===== src/rtl/uart_controller.sv =====
// APB-mapped UART: one TX and one RX engine, 8 data bits, LSB first, 1 stop bit.
// Define UART_PARITY_EN to add an even-parity bit (generated on TX, checked on RX).
module uart_controller #(
  parameter int CLKS_PER_BIT = 5208
) (
  input  logic        pclk,
  input  logic        presetn,
  input  logic [31:0] paddr,
  input  logic        psel,
  input  logic        penable,
  input  logic        pwrite,
  input  logic [31:0] pwdata,
  output logic [31:0] prdata,
  input  logic        RX,
  output logic        TX,
  output logic        TX_DONE,
  output logic        ERROR,
  output logic        FULL
);
  localparam int CW = $clog2(CLKS_PER_BIT + 1);
  localparam logic [CW-1:0] LAST = CW'(CLKS_PER_BIT - 1);
  localparam logic [CW-1:0] HALF = CW'(CLKS_PER_BIT / 2 - 1);

  typedef enum logic [2:0] {S_IDLE, S_START, S_DATA, S_PARITY, S_STOP} state_t;

  state_t          r_tx_st, w_tx_nx, r_rx_st, w_rx_nx;
  logic [CW-1:0]   r_tx_cnt, r_rx_cnt;
  logic [2:0]      r_tx_bit, r_rx_bit;
  logic [7:0]      r_tx_data, r_tx_shift, r_rx_shift, r_rx_data;
  logic            r_tx_done_p, r_rx_meta, r_rx_sync, r_rx_prev;
  logic            r_full, r_perr, r_ferr, r_ovr, r_txdone;
`ifdef UART_PARITY_EN
  logic            r_rx_par;
`endif
  logic            w_wr, w_rd, w_tx_go, w_tx_last, w_rx_last, w_store, w_tx_end, w_stat_wr;
  logic [7:0]      w_addr;
  logic            w_unused;

  assign w_addr    = paddr[7:0];
  assign w_wr      = psel & penable & pwrite;
  assign w_rd      = psel & penable & ~pwrite;
  assign w_tx_go   = w_wr && (w_addr == 8'h00) && (r_tx_st == S_IDLE);
  assign w_stat_wr = w_wr && (w_addr == 8'h08);
  assign w_tx_last = (r_tx_cnt == LAST);
  assign w_rx_last = (r_rx_cnt == LAST);
  assign w_tx_end  = (r_tx_st == S_STOP) && w_tx_last;
  assign w_store   = (r_rx_st == S_STOP) && w_rx_last;
  assign w_unused  = ^{paddr[31:8], pwdata[31:8]};

  // ---------------- TX ----------------
  always_ff @(posedge pclk) begin
    if (presetn) r_tx_st <= S_IDLE;
    else         r_tx_st <= w_tx_nx;
  end

  always_comb begin
    w_tx_nx = r_tx_st;
    TX      = 1'b1;
    case (r_tx_st)
      S_IDLE:   if (w_tx_go) w_tx_nx = S_START;
      S_START:  begin TX = 1'b0; if (w_tx_last) w_tx_nx = S_DATA; end
      S_DATA: begin
        TX = r_tx_shift[0];
        if (w_tx_last && r_tx_bit == 3'd7)
`ifdef UART_PARITY_EN
          w_tx_nx = S_PARITY;
`else
          w_tx_nx = S_STOP;
`endif
      end
      S_PARITY: begin TX = ^r_tx_data; if (w_tx_last) w_tx_nx = S_STOP; end
      S_STOP:   if (w_tx_last) w_tx_nx = S_IDLE;
      default:  w_tx_nx = S_IDLE;
    endcase
  end

  always_ff @(posedge pclk) begin
    if (presetn) begin
      r_tx_cnt    <= '0;
      r_tx_bit    <= '0;
      r_tx_data   <= '0;
      r_tx_shift  <= '0;
      r_tx_done_p <= 1'b0;
    end else begin
      r_tx_done_p <= w_tx_end;
      if (w_tx_go) begin
        r_tx_data  <= pwdata[7:0];
        r_tx_shift <= pwdata[7:0];
        r_tx_cnt   <= '0;
        r_tx_bit   <= '0;
      end else if (r_tx_st != S_IDLE) begin
        r_tx_cnt <= w_tx_last ? '0 : r_tx_cnt + 1'b1;
        if (w_tx_last && r_tx_st == S_DATA) begin
          r_tx_shift <= {1'b0, r_tx_shift[7:1]};
          r_tx_bit   <= r_tx_bit + 1'b1;
        end
      end
    end
  end

  // ---------------- RX ----------------
  // prev lets IDLE react to a falling edge only, never to a line held low.
  always_ff @(posedge pclk) begin
    if (presetn) {r_rx_meta, r_rx_sync, r_rx_prev} <= 3'b111;
    else begin
      r_rx_meta <= RX;
      r_rx_sync <= r_rx_meta;
      r_rx_prev <= r_rx_sync;
    end
  end

  always_ff @(posedge pclk) begin
    if (presetn) r_rx_st <= S_IDLE;
    else         r_rx_st <= w_rx_nx;
  end

  always_comb begin
    w_rx_nx = r_rx_st;
    case (r_rx_st)
      S_IDLE:   if (r_rx_prev && !r_rx_sync) w_rx_nx = S_START;
      S_START:  if (r_rx_cnt == HALF) w_rx_nx = r_rx_sync ? S_IDLE : S_DATA;
      S_DATA:
        if (w_rx_last && r_rx_bit == 3'd7)
`ifdef UART_PARITY_EN
          w_rx_nx = S_PARITY;
`else
          w_rx_nx = S_STOP;
`endif
      S_PARITY: if (w_rx_last) w_rx_nx = S_STOP;
      S_STOP:   if (w_rx_last) w_rx_nx = S_IDLE;
      default:  w_rx_nx = S_IDLE;
    endcase
  end

  always_ff @(posedge pclk) begin
    if (presetn) begin
      r_rx_cnt   <= '0;
      r_rx_bit   <= '0;
      r_rx_shift <= '0;
`ifdef UART_PARITY_EN
      r_rx_par   <= 1'b0;
`endif
    end else begin
      case (r_rx_st)
        S_IDLE:  begin r_rx_cnt <= '0; r_rx_bit <= '0; end
        S_START: r_rx_cnt <= (r_rx_cnt == HALF) ? '0 : r_rx_cnt + 1'b1;
        default: begin
          r_rx_cnt <= w_rx_last ? '0 : r_rx_cnt + 1'b1;
          if (w_rx_last && r_rx_st == S_DATA) begin
            r_rx_shift <= {r_rx_sync, r_rx_shift[7:1]};
            r_rx_bit   <= r_rx_bit + 1'b1;
          end
`ifdef UART_PARITY_EN
          if (w_rx_last && r_rx_st == S_PARITY) r_rx_par <= r_rx_sync;
`endif
        end
      endcase
    end
  end

  // ---------------- status / holding register ----------------
  // Set conditions are tested first so a new event beats a same-cycle clear.
  always_ff @(posedge pclk) begin
    if (presetn) begin
      r_rx_data <= '0;
      r_full    <= 1'b0;
      r_perr    <= 1'b0;
      r_ferr    <= 1'b0;
      r_ovr     <= 1'b0;
      r_txdone  <= 1'b0;
    end else begin
      if (w_store) r_rx_data <= r_rx_shift;

      if (w_store)                          r_full <= 1'b1;
      else if (w_rd && w_addr == 8'h04)     r_full <= 1'b0;

      if (w_store && r_full)                r_ovr <= 1'b1;
      else if (w_stat_wr && pwdata[5])      r_ovr <= 1'b0;

      if (w_store && !r_rx_sync)            r_ferr <= 1'b1;
      else if (w_stat_wr && pwdata[4])      r_ferr <= 1'b0;

`ifdef UART_PARITY_EN
      if (w_store && (r_rx_par != ^r_rx_shift)) r_perr <= 1'b1;
      else if (w_stat_wr && pwdata[3])          r_perr <= 1'b0;
`else
      r_perr <= 1'b0;
`endif

      if (w_tx_end)                         r_txdone <= 1'b1;
      else if (w_stat_wr && pwdata[1])      r_txdone <= 1'b0;
    end
  end

  always_comb begin
    prdata = '0;
    if (psel && !pwrite) begin
      case (w_addr)
        8'h00:   prdata = {24'h0, r_tx_data};
        8'h04:   prdata = {24'h0, r_rx_data};
        8'h08:   prdata = {26'h0, r_ovr, r_ferr, r_perr, r_full, r_txdone, r_tx_st != S_IDLE};
        default: prdata = '0;
      endcase
    end
  end

  assign TX_DONE = r_tx_done_p;
  assign ERROR   = r_perr | r_ferr;
  assign FULL    = r_full;
endmodule


===== config.mk =====
export PLATFORM = asap7
export DESIGN_NAME = uart_controller
export DESIGN_NICKNAME = d
export VERILOG_FILES = /design/src/rtl/uart_controller.sv
export SDC_FILE = /design/constraint.sdc
export NUM_CORES = 1
export LEC_CHECK = 0
export BUFFER_PORTS_ARGS = -buffer_cell BUFx2_ASAP7_75t_R
export CORE_AREA = 1 1 11.6 11.8
export CORNER = BC
export DETAILED_ROUTE_END_ITERATION = 12
export DIE_AREA = 0 0 12.6 12.8
export PLACE_DENSITY = 0.81
export SLEW_MARGIN = 25
export SYNTH_ARGS = -nofsm -noshare
export SYNTH_HDL_FRONTEND = slang
export SYNTH_SLANG_ARGS = --single-unit

===== constraint.sdc =====
# times in ps, capacitances in fF
create_clock -name pclk -period 390 [get_ports pclk]
set_input_delay 19.5 -clock pclk [delete_from_list [all_inputs] [get_ports pclk]]
set_output_delay 19.5 -clock pclk [all_outputs]
set_load 1 [all_outputs]

==> results of run 1 <==
[area by class of cell]
type / count / area [um^2] / share of cell area
flip-flops and latches: 78 / 22.7 / 0.345
tie cells: 24 / 1.05 / 0.0159
clock buffers: 14 / 2.11 / 0.0321
clock inverters: 2 / 0.146 / 0.00221
multi-input cells: 302 / 32.4 / 0.490
inverters: 42 / 1.84 / 0.0279
repair buffers: 47 / 3.44 / 0.0522
well taps: 78 / 2.27 / 0.0345
[sequential cells by signal, summed over array words and instances (netlist names)]
signal      flops
r_ovr           1
r_tx_cnt       13
r_txdone        1
r_tx_shift      8
r_tx_data       8
r_rx_cnt       13
r_rx_bit        3
r_rx_shift      8
r_tx_bit        3
r_tx_st         3
r_ferr          1
r_rx_prev       1
TX_DONE         1
r_rx_meta       1
r_rx_data       8
FULL            1
r_rx_sync       1
r_rx_st         3
[cells by family (layout without fill, tap and decap cells)]
| family | Yosys count | in the layout | share of synthesized area |
|---|---|---|---|
| AND/OR/NAND/NOR | 183 | 183 | 0.284 |
| flip-flops | 78 | 78 | 0.377 |
| other | 1 | 24 | 0.000726 |
| XOR/XNOR | 16 | 16 | 0.0428 |
| AO/OA/AOI/OAI | 103 | 103 | 0.210 |
| buffers and inverters | 86 | 105 | 0.0854 |
[path summary, 6_finish.rpt]
path,start,endpoint
worst max-delay path,r_rx_cnt[3],r_rx_bit[2]
worst min-delay path,pwdata[7],r_tx_shift[7]
worst max register to register,r_rx_cnt[3],r_rx_bit[2]
worst min register to register,r_rx_meta,r_rx_sync
[timing repair]
item,CTS,global route
setup buffers,0,0
hold endpoints to repair,18,1
hold buffers,12,1
[metrics by stage]
stage / area [um^2] / hold slack, ps
floorplan: 61.3 / 24.1
global placement: 62.8 / 30.6
detailed placement: 62.8 / 31.8
CTS: 65.9 / 0.247
global route: 66.0 / 0.0255
finish: 66.0 / 2.93
[cells in the final DEF (no fill, tap or decap), types with 2 or more instances in the layout]
cell type and n:
AND3x1 23, OA211x2 28, OR4x1 8, OR3x1 20, INVx3 2, INVx1 42
NOR3x1 2, XNOR2x2 12, DFFHQNx1 78, BUFx12 2, AOI211x1 6, XOR2x2 3
TIELOx1 24, AND5x1 4, NOR2x1 9, OA21x2 15, OR2x2 16, AND4x1 7
OAI21x1 11, AND2x2 29, AO21x1 14, BUFx24 2, OR5x1 10, OA31x2 6
OAI22x1 6, AOI21x1 15, BUFx2 55, NAND2x1 50
[routing by layer]
metal,global-route usage,up-vias
M1,-,1641
M2,0.183,2118
M3,0.150,197
M4,0.0260,25
M5,0.0191,0
M6,0,0
M7,0,-
[worst register-to-register path, stage by stage (launching register included)]
cell      delay, ps
DFFHQNx1         57
AND4x1           28
AND5x1           40
AND4x1           80
AND3x1           29
OA21x2           16
[power by group]
part	internal (uW)	leakage (uW)	switching (uW)	total (uW)
Combinational	11.3	0.0264	16.6	27.9
Clock	143	0.00195	108	251
Sequential	300	0.0128	1.11	301
==> results.md, run 1 <==
- Clk Latency, worst-skew pair: 48 ps
- Starting Density: 0.544
- Pwr per Cell Area: 8790 nW/um^2
- Synth async-reset ratio: 0
- Number of port buffers: 33
- Total CTS buffers: 9
- Crit-path max cell delay: 80 ps
- Outcome: finished clean
- # resized after CTS: 0
- Number of cells on the critical path: 5
- Skew final: 4.13 ps
- Layout area overhead: 9.41%
- Ratio of cells with drive above 1 in the final layout: 0.350
- First-pass GRT wire length: 1690 um
- Worst EP required: 429 ps
- Core footprint: 111 um^2
- Die Width: 12.6 um
- # H-tree levels: 3
- Final GP Congestion: 0.535
- Top cells by count, synth: DFFHQNx1 (78), NAND2x1 (50), INVx1 (42)
- Chip height: 12.8 um
- Cells after synthesis: 467
- Final worst slack: 132 ps
- CTS sink count: 78
- Critical path class: reg2reg
- CP Launch Type: flop
- Max Cap Viol: 0
- CP Max Fanout: 22
- 1st-iter DRT viols: 117
- Top-Level Pins: 106
- Clock slew at reported path FFs: 28 ps
- 1st-pass router iterations: 4
- Mapped cell area: 60.3 um^2
- CTS tree: built
- Slew Limit Fails: 0
- Syn_area_per_cell: 0.129 um^2
- Worst VDD drop: 0.00441 V
- Root buffer cell: BUFx2
- Max-slew headroom: 0.578
- Delay-heaviest family, CP: simple AND/OR/NAND/NOR gates
- Number of global-route vias before repair: 3890
- FF+latch count, synth: 78
- Register-to-register setup slack: 132 ps
- Fin util: 0.595
- Via count: 3981
- Max Clk Rate: 3880 MHz
- Hold Crit Class: in2reg
- FP Rows: 39
- Post-synth top flop: DFFHQNx1
- Yosys top cell area share: 0.377
- Period utilisation layout: 0.661
- Worst R2R Path Depth: 5
- Via density per instance: 6.78
- Synth warnings: 1
- Worst hold stages: 4
- Die area: 161 um^2
- Hold Vio Cnt, Final: 0
- Power Total: 580 uW
- Crit path time final: 258 ps
- M4 WL: 74 um
- DRC viols: 0
- DR WL M3: 476 um
- ANT nets after route: 0
- Layout fillers: 581
- Pre-CTS setup slack: 133 ps
- WL final: 994 um
- M2 wire length: 420 um
- Post-Place Cells: 558
- Fin nets: 574
- Area leader, netlist: DFFHQNx1
- # setup viols final: 0
- Largest net degree at the start of global routing: 36
- Post-synthesis sequential area ratio: 0.377
- DR top layer: M5
- CP Cell Sequence: AND4x1 > AND5x1 > AND4x1 > AND3x1 > OA21x2
- Worst Tran Pin Value: 135 ps
- Slowest CP cell: AND4x1
- WL/cell: 1.69 um
- Clock buffer depth: 2
- Crit path DAT: 297 ps
- CP Capture Type: flop
- Bufs and invs on worst path: 0
- Grt ovf: 0
- RSZ-0062 raised after global routing: no
- Most used cell, CP: AND4x1
- Synth area leaders: DFFHQNx1 (38%), NAND2x1 (7.3%), OA211x2 (5.4%)
- Distinct cells, synth: 35
- TNS Setup: 0 ps
- Non-filler instance count after layout: 587
- Pleak: 0.0411 uW
- Dpl hpwl: 722 um
- Total GRT Usage: 0.0774
- Count leader, synth: DFFHQNx1
- Diode count: 0
(Power assumes the default switching activity.)
==> run 2, diff against run 1 <==
clock period = 265 ps   (was 390 ps; I/O delays follow)
==> results.md, run 2 (synthesis gave the netlist of run 1 again) <==
- Crit path launch: r_rx_cnt[1] (was r_rx_cnt[3])
- Post-Place Cells: 568 (was 558)
- Max Clk Rate: 4270 MHz (was 3880 MHz)
- Largest net degree at the start of global routing: 35 (was 36)
- Number of global-route vias before repair: 3890 (unchanged)
- Register-to-register setup slack: 31 ps (was 132 ps)
- Number of port buffers: 33 (unchanged)
- Top Registers: r_rx_cnt: 13 flops, r_tx_cnt: 13 flops (unchanged)
- Worst R2R Start: r_rx_cnt[1] (was r_rx_cnt[3])
- Worst R2R Path Depth: 5 (unchanged)
- Clk Latency, worst-skew pair: 50 ps (was 48 ps)
- Chip height: 12.8 um (unchanged)
- Via count: 4128 (was 3981)
- Worst EP required: 306 ps (was 429 ps)
- CTS sink count: 78 (unchanged)
- First-pass GRT wire length: 1700 um (was 1690 um)
- # setup viols final: 0 (unchanged)
- Crit path DAT: 275 ps (was 297 ps)
- Hold Crit Class: in2reg (unchanged)
- Slew Limit Fails: 0 (unchanged)
- Non-filler instance count after layout: 609 (was 587)
- Die area: 161 um^2 (unchanged)
- Starting Density: 0.544 (unchanged)
- Pre-CTS setup slack: 31.9 ps (was 133 ps)
- 1st-iter DRT viols: 128 (was 117)
- Max Cap Viol: 0 (unchanged)
- Grt ovf: 0 (unchanged)
- DRC viols: 0 (unchanged)
- CP Launch Type: flop (unchanged)
- # H-tree levels: 3 (unchanged)
- Root buffer cell: BUFx2 (unchanged)
- Via density per instance: 6.78 (about the same)
- CP Max Fanout: 13 (was 22)
- WL final: 1020 um (was 994 um)
- Pleak: 0.0441 uW (was 0.0411 uW)
- Period utilisation layout: 0.884 (was 0.661)
- CTS tree: built (unchanged)
- Most common cell after layout, fill and taps aside: DFFHQNx1 (unchanged)
- Worst VDD drop: 0.00670 V (was 0.00441 V)
- Reg2Reg Capture Point: r_rx_data[1] (was r_rx_bit[2])
- WL/cell: 1.67 um (was 1.69 um)
- Worst Setup EP: r_rx_data[1] (was r_rx_bit[2])
- DR WL M3: 490 um (was 476 um)
- Hold Vio Cnt, Final: 0 (unchanged)
- RSZ-0062 raised after global routing: no (unchanged)
- Placed inst area: 63.7 um^2 (was 62.8 um^2)
- Crit path time final: 234 ps (was 258 ps)
- Most frequent cells in the layout: DFFHQNx1 (78), BUFx2 (67), NAND2x1 (50) (was DFFHQNx1 (78), BUFx2 (55), NAND2x1 (50))
- Ratio of cells with drive above 1 in the final layout: 0.377 (was 0.350)
- Skew final: 5.03 ps (was 4.13 ps)
- M4 WL: 92 um (was 74 um)
- Fin nets: 596 (was 574)
- Final worst slack: 30.7 ps (was 132 ps)
- Clock buffer depth: 2 (unchanged)
- TNS Setup: 0 ps (unchanged)
- Top-Level Pins: 106 (unchanged)
- Layout area overhead: 13.8% (was 9.41%)
- Outcome: finished clean (unchanged)
- Total CTS buffers: 9 (unchanged)
- M2 wire length: 405 um (was 420 um)
- Total GRT Usage: 0.0794 (was 0.0774)
- Max-slew headroom: 0.738 (was 0.578)
- Diode count: 0 (unchanged)
- 1st-pass router iterations: 4 (unchanged)
- Critical path class: reg2reg (unchanged)
- Post-Layout Inst Area: 68.6 um^2 (was 66.0 um^2)
- # resized after CTS: 0 (unchanged)
- Pwr per Cell Area: 14200 nW/um^2 (was 8790 nW/um^2)
- CP Capture Type: flop (unchanged)
- Final GP Congestion: 0.543 (was 0.535)
- Post-CTS Setup Repair Bufs: 0 (unchanged)
- Core footprint: 111 um^2 (unchanged)
- Hold buffer count at cts: 21 (was 12)
- Fin util: 0.619 (was 0.595)
- Die Width: 12.6 um (unchanged)
- ANT nets after route: 0 (unchanged)
- FP Rows: 39 (unchanged)
- Worst Tran Pin Value: 83.8 ps (was 135 ps)
- Clock slew at reported path FFs: 31 ps (was 28 ps)
- Dpl hpwl: 736 um (was 722 um)
- Layout fillers: 530 (was 581)
[run 2: final cells by class]
type                    instances  area [um^2]  area share
multi-input cells             302         32.4       0.472
clock inverters                 1        0.117     0.00170
inverters                      42         1.84      0.0268
flip-flops and latches         78         22.7       0.332
well taps                      78         2.27      0.0332
repair buffers                 69         5.25      0.0765
clock buffers                  15         2.96      0.0432
tie cells                      24         1.05      0.0153
[run 2: per-layer routing]
layer  global-route usage  share of wire  up-vias
M1                      -              -     1684
M5                 0.0247          0.028        2
M4                 0.0265          0.090       39
M7                      0              0        -
M3                  0.154           0.48      229
M2                  0.184           0.40     2174
M6                      0        0.00098        0
[run 2: worst min path at each step]
stage               startpoint             to  slack, ps  cells after the start
finish               pwdata[1]  r_tx_shift[1]          3                      4
detailed placement          RX      r_rx_meta         30                      2
CTS                  pwdata[6]   r_tx_data[6]          2                      4
floorplan                   RX      r_rx_meta         18                      1
global route         pwdata[0]  r_tx_shift[0]        0.3                      4
global placement            RX      r_rx_meta         29                      2
[run 2: critical path, stage by stage (launching register included)]
cell      delay, ps
DFFHQNx1         53
OR3x2            39
OR5x1            39
OR5x2            58
NAND2x1          13
OA211x2          20
[run 2: stage by stage]
stage / hold WS (ps) / power [uW]
6_report: 3.20 / 971
5_1_grt: 0.288 / 992
4_1_cts: 1.60 / 973
3_5_place_dp: 29.6 / 498
3_3_place_gp: 29.4 / 498
2_1_floorplan: 17.8 / 496
[run 2: report_power, final]
group	total [uW]	switching, uW	internal, uW
clock network	483	174	309
registers	443	1.42	442
logic	45.2	25.7	19.5
==> run 3, diff against run 2 <==
RECOVER_POWER = 25   (was default)
==> results.md, run 3 (synthesis gave the netlist of run 1 again) <==
- Outcome: finished clean (unchanged)
- Slew Limit Fails: 0 (unchanged)
- Crit path time final: 234 ps (about the same)
- # setup viols final: 0 (unchanged)
- Clock buffer depth: 2 (unchanged)
- Diode count: 0 (unchanged)
- WL final: 1020 um (about the same)
- Max Cap Viol: 0 (unchanged)
- Period utilisation layout: 0.885 (was 0.884)
- Number of global-route vias before repair: 3890 (unchanged)
- Crit path launch: r_rx_cnt[1] (unchanged)
- Hold Vio Cnt, Final: 0 (unchanged)
- CP Launch Type: flop (unchanged)
- Layout area overhead: 13.7% (was 13.8%)
- Via density per instance: 6.78 (about the same)
- Largest net degree at the start of global routing: 35 (unchanged)
- Hold Crit Class: in2reg (unchanged)
- Die area: 161 um^2 (unchanged)
- Chip height: 12.8 um (unchanged)
- Top Registers: r_rx_cnt: 13 flops, r_tx_cnt: 13 flops (unchanged)
- Top-Level Pins: 106 (unchanged)
- Post-CTS Setup Repair Bufs: 0 (unchanged)
- CTS sink count: 78 (unchanged)
- Clock slew at reported path FFs: 31 ps (about the same)
- Worst R2R Start: r_rx_cnt[1] (unchanged)
- Critical path class: reg2reg (unchanged)
- Dpl hpwl: 736 um (unchanged)
- Pwr per Cell Area: 14200 nW/um^2 (about the same)
- Fin nets: 596 (unchanged)
- Die Width: 12.6 um (unchanged)
- Max Clk Rate: 4270 MHz (about the same)
- DRC viols: 0 (unchanged)
- First-pass GRT wire length: 1700 um (unchanged)
- Starting Density: 0.544 (unchanged)
- Number of port buffers: 33 (unchanged)
- Register-to-register setup slack: 31 ps (about the same)
- Crit path DAT: 275 ps (about the same)
- Grt ovf: 0 (unchanged)
- Skew final: 5.03 ps (about the same)
- ANT nets after route: 0 (unchanged)
- # resized after CTS: 0 (unchanged)
- Via count: 4129 (was 4128)
- Worst VDD drop: 0.00670 V (about the same)
- Pleak: 0.0441 uW (about the same)
- CP Max Fanout: 13 (unchanged)
- Reg2Reg Capture Point: r_rx_data[1] (unchanged)
- WL/cell: 1.67 um (about the same)
- Fin util: 0.618 (was 0.619)
- WHS Endpoint: r_tx_shift[1] (unchanged)
- Most common cell after layout, fill and taps aside: DFFHQNx1 (unchanged)
- Slowest CP cell: OR5x2 (unchanged)
- Crit-path max cell delay: 58 ps (about the same)
- CTS tree: built (unchanged)
- Hold buffer count at cts: 21 (unchanged)
- 1st-pass router iterations: 4 (unchanged)
- Max-slew headroom: 0.738 (unchanged)
- Register area: 22.7 um^2 (unchanged)
- FP Rows: 39 (unchanged)
- Clk Latency, worst-skew pair: 50 ps (about the same)
- Worst hold stages: 4 (unchanged)
- Total CTS buffers: 9 (unchanged)
- Core footprint: 111 um^2 (unchanged)
- # H-tree levels: 3 (unchanged)
- Total GRT Usage: 0.0794 (unchanged)
- 1st-iter DRT viols: 128 (unchanged)
- HP Start: pwdata[1] (unchanged)
- Most frequent cells in the layout: DFFHQNx1 (78), BUFx2 (69), NAND2x1 (50) (was DFFHQNx1 (78), BUFx2 (67), NAND2x1 (50))
- CP Cell Sequence: OR3x2 > OR5x1 > OR5x2 > NAND2x1 > OA211x2 (unchanged)
- Layout fillers: 530 (unchanged)
- CP Capture Type: flop (unchanged)
- Final GP Congestion: 0.543 (unchanged)
- Worst EP required: 306 ps (about the same)
- Worst Tran Pin Value: 83.8 ps (unchanged)
- Worst R2R Path Depth: 5 (unchanged)
- RSZ-0062 raised after global routing: no (unchanged)
- Multi-input gate area: 32.4 um^2 (unchanged)
- Root buffer cell: BUFx2 (unchanged)
- TNS Setup: 0 ps (unchanged)
- Ratio of cells with drive above 1 in the final layout: 0.377 (unchanged)
==> run 3: cell count changes in the layout (fill, tap and decap cells not counted) <==
cell,before,now
BUFx3,10,8
BUFx2,67,69
==> run 3: critical path, delay by kind of cell, from the launching register on <==
kind | cells | cell delay, ps
AOI/OAI and AO/OA | 1 | 20
DFF | 1 | 53
and+or+nand+nor | 4 | 149
==> run 3: how the worst max path moves through the flow <==
stage / endpoint / slack (ps) / cells after the start
after floorplan: r_rx_data[4] / 38 / 6
after global placement: r_rx_data[5] / 33 / 5
after detailed placement: r_rx_data[4] / 32 / 5
after CTS: r_rx_data[1] / 30 / 5
after global routing: r_rx_data[2] / 23 / 5
final: r_rx_data[1] / 31 / 5
==> run 3: layer usage <==
metal  vias to the layer above  wire, um  track usage
M7                           -         0            0
M6                           0         1            0
M5                           2        28       0.0247
M4                          39        92       0.0265
M3                         229       490        0.154
M2                        2175       405        0.184
M1                        1684         -            -
==> run 3: through the flow <==
stage                     setup slack, ps  std cells  hold WS [ps]  instance area [um^2]  total power [uW]
final                                30.6        609          3.29                  68.6               971
after global placement               33.0        568          29.4                  63.7               498
after CTS                            30.4        605          1.60                  68.3               973
after floorplan                      37.6        490          17.8                  61.3               496
after global routing                 23.1        609         0.358                  68.6               991
after detailed placement             31.9        568          29.6                  63.7               498
==> run 3: area by class of cell <==
type | count | share of cell area
Clock buffer | 15 | 0.0432
Sequential cell | 78 | 0.332
Timing Repair Buffer | 69 | 0.0761
Tap cell | 78 | 0.0332
Clock inverter | 1 | 0.00170
Inverter | 42 | 0.0268
Tie cell | 24 | 0.0153
Multi-Input combinational cell | 302 | 0.472
==> run 3: power breakdown <==
part           total, uW  internal (uW)  leakage, uW  switching (uW)
Clock                483            309      0.00286             174
Sequential           443            442       0.0128            1.42
Combinational       45.1           19.3       0.0284            25.7
Total                971            771       0.0441             201
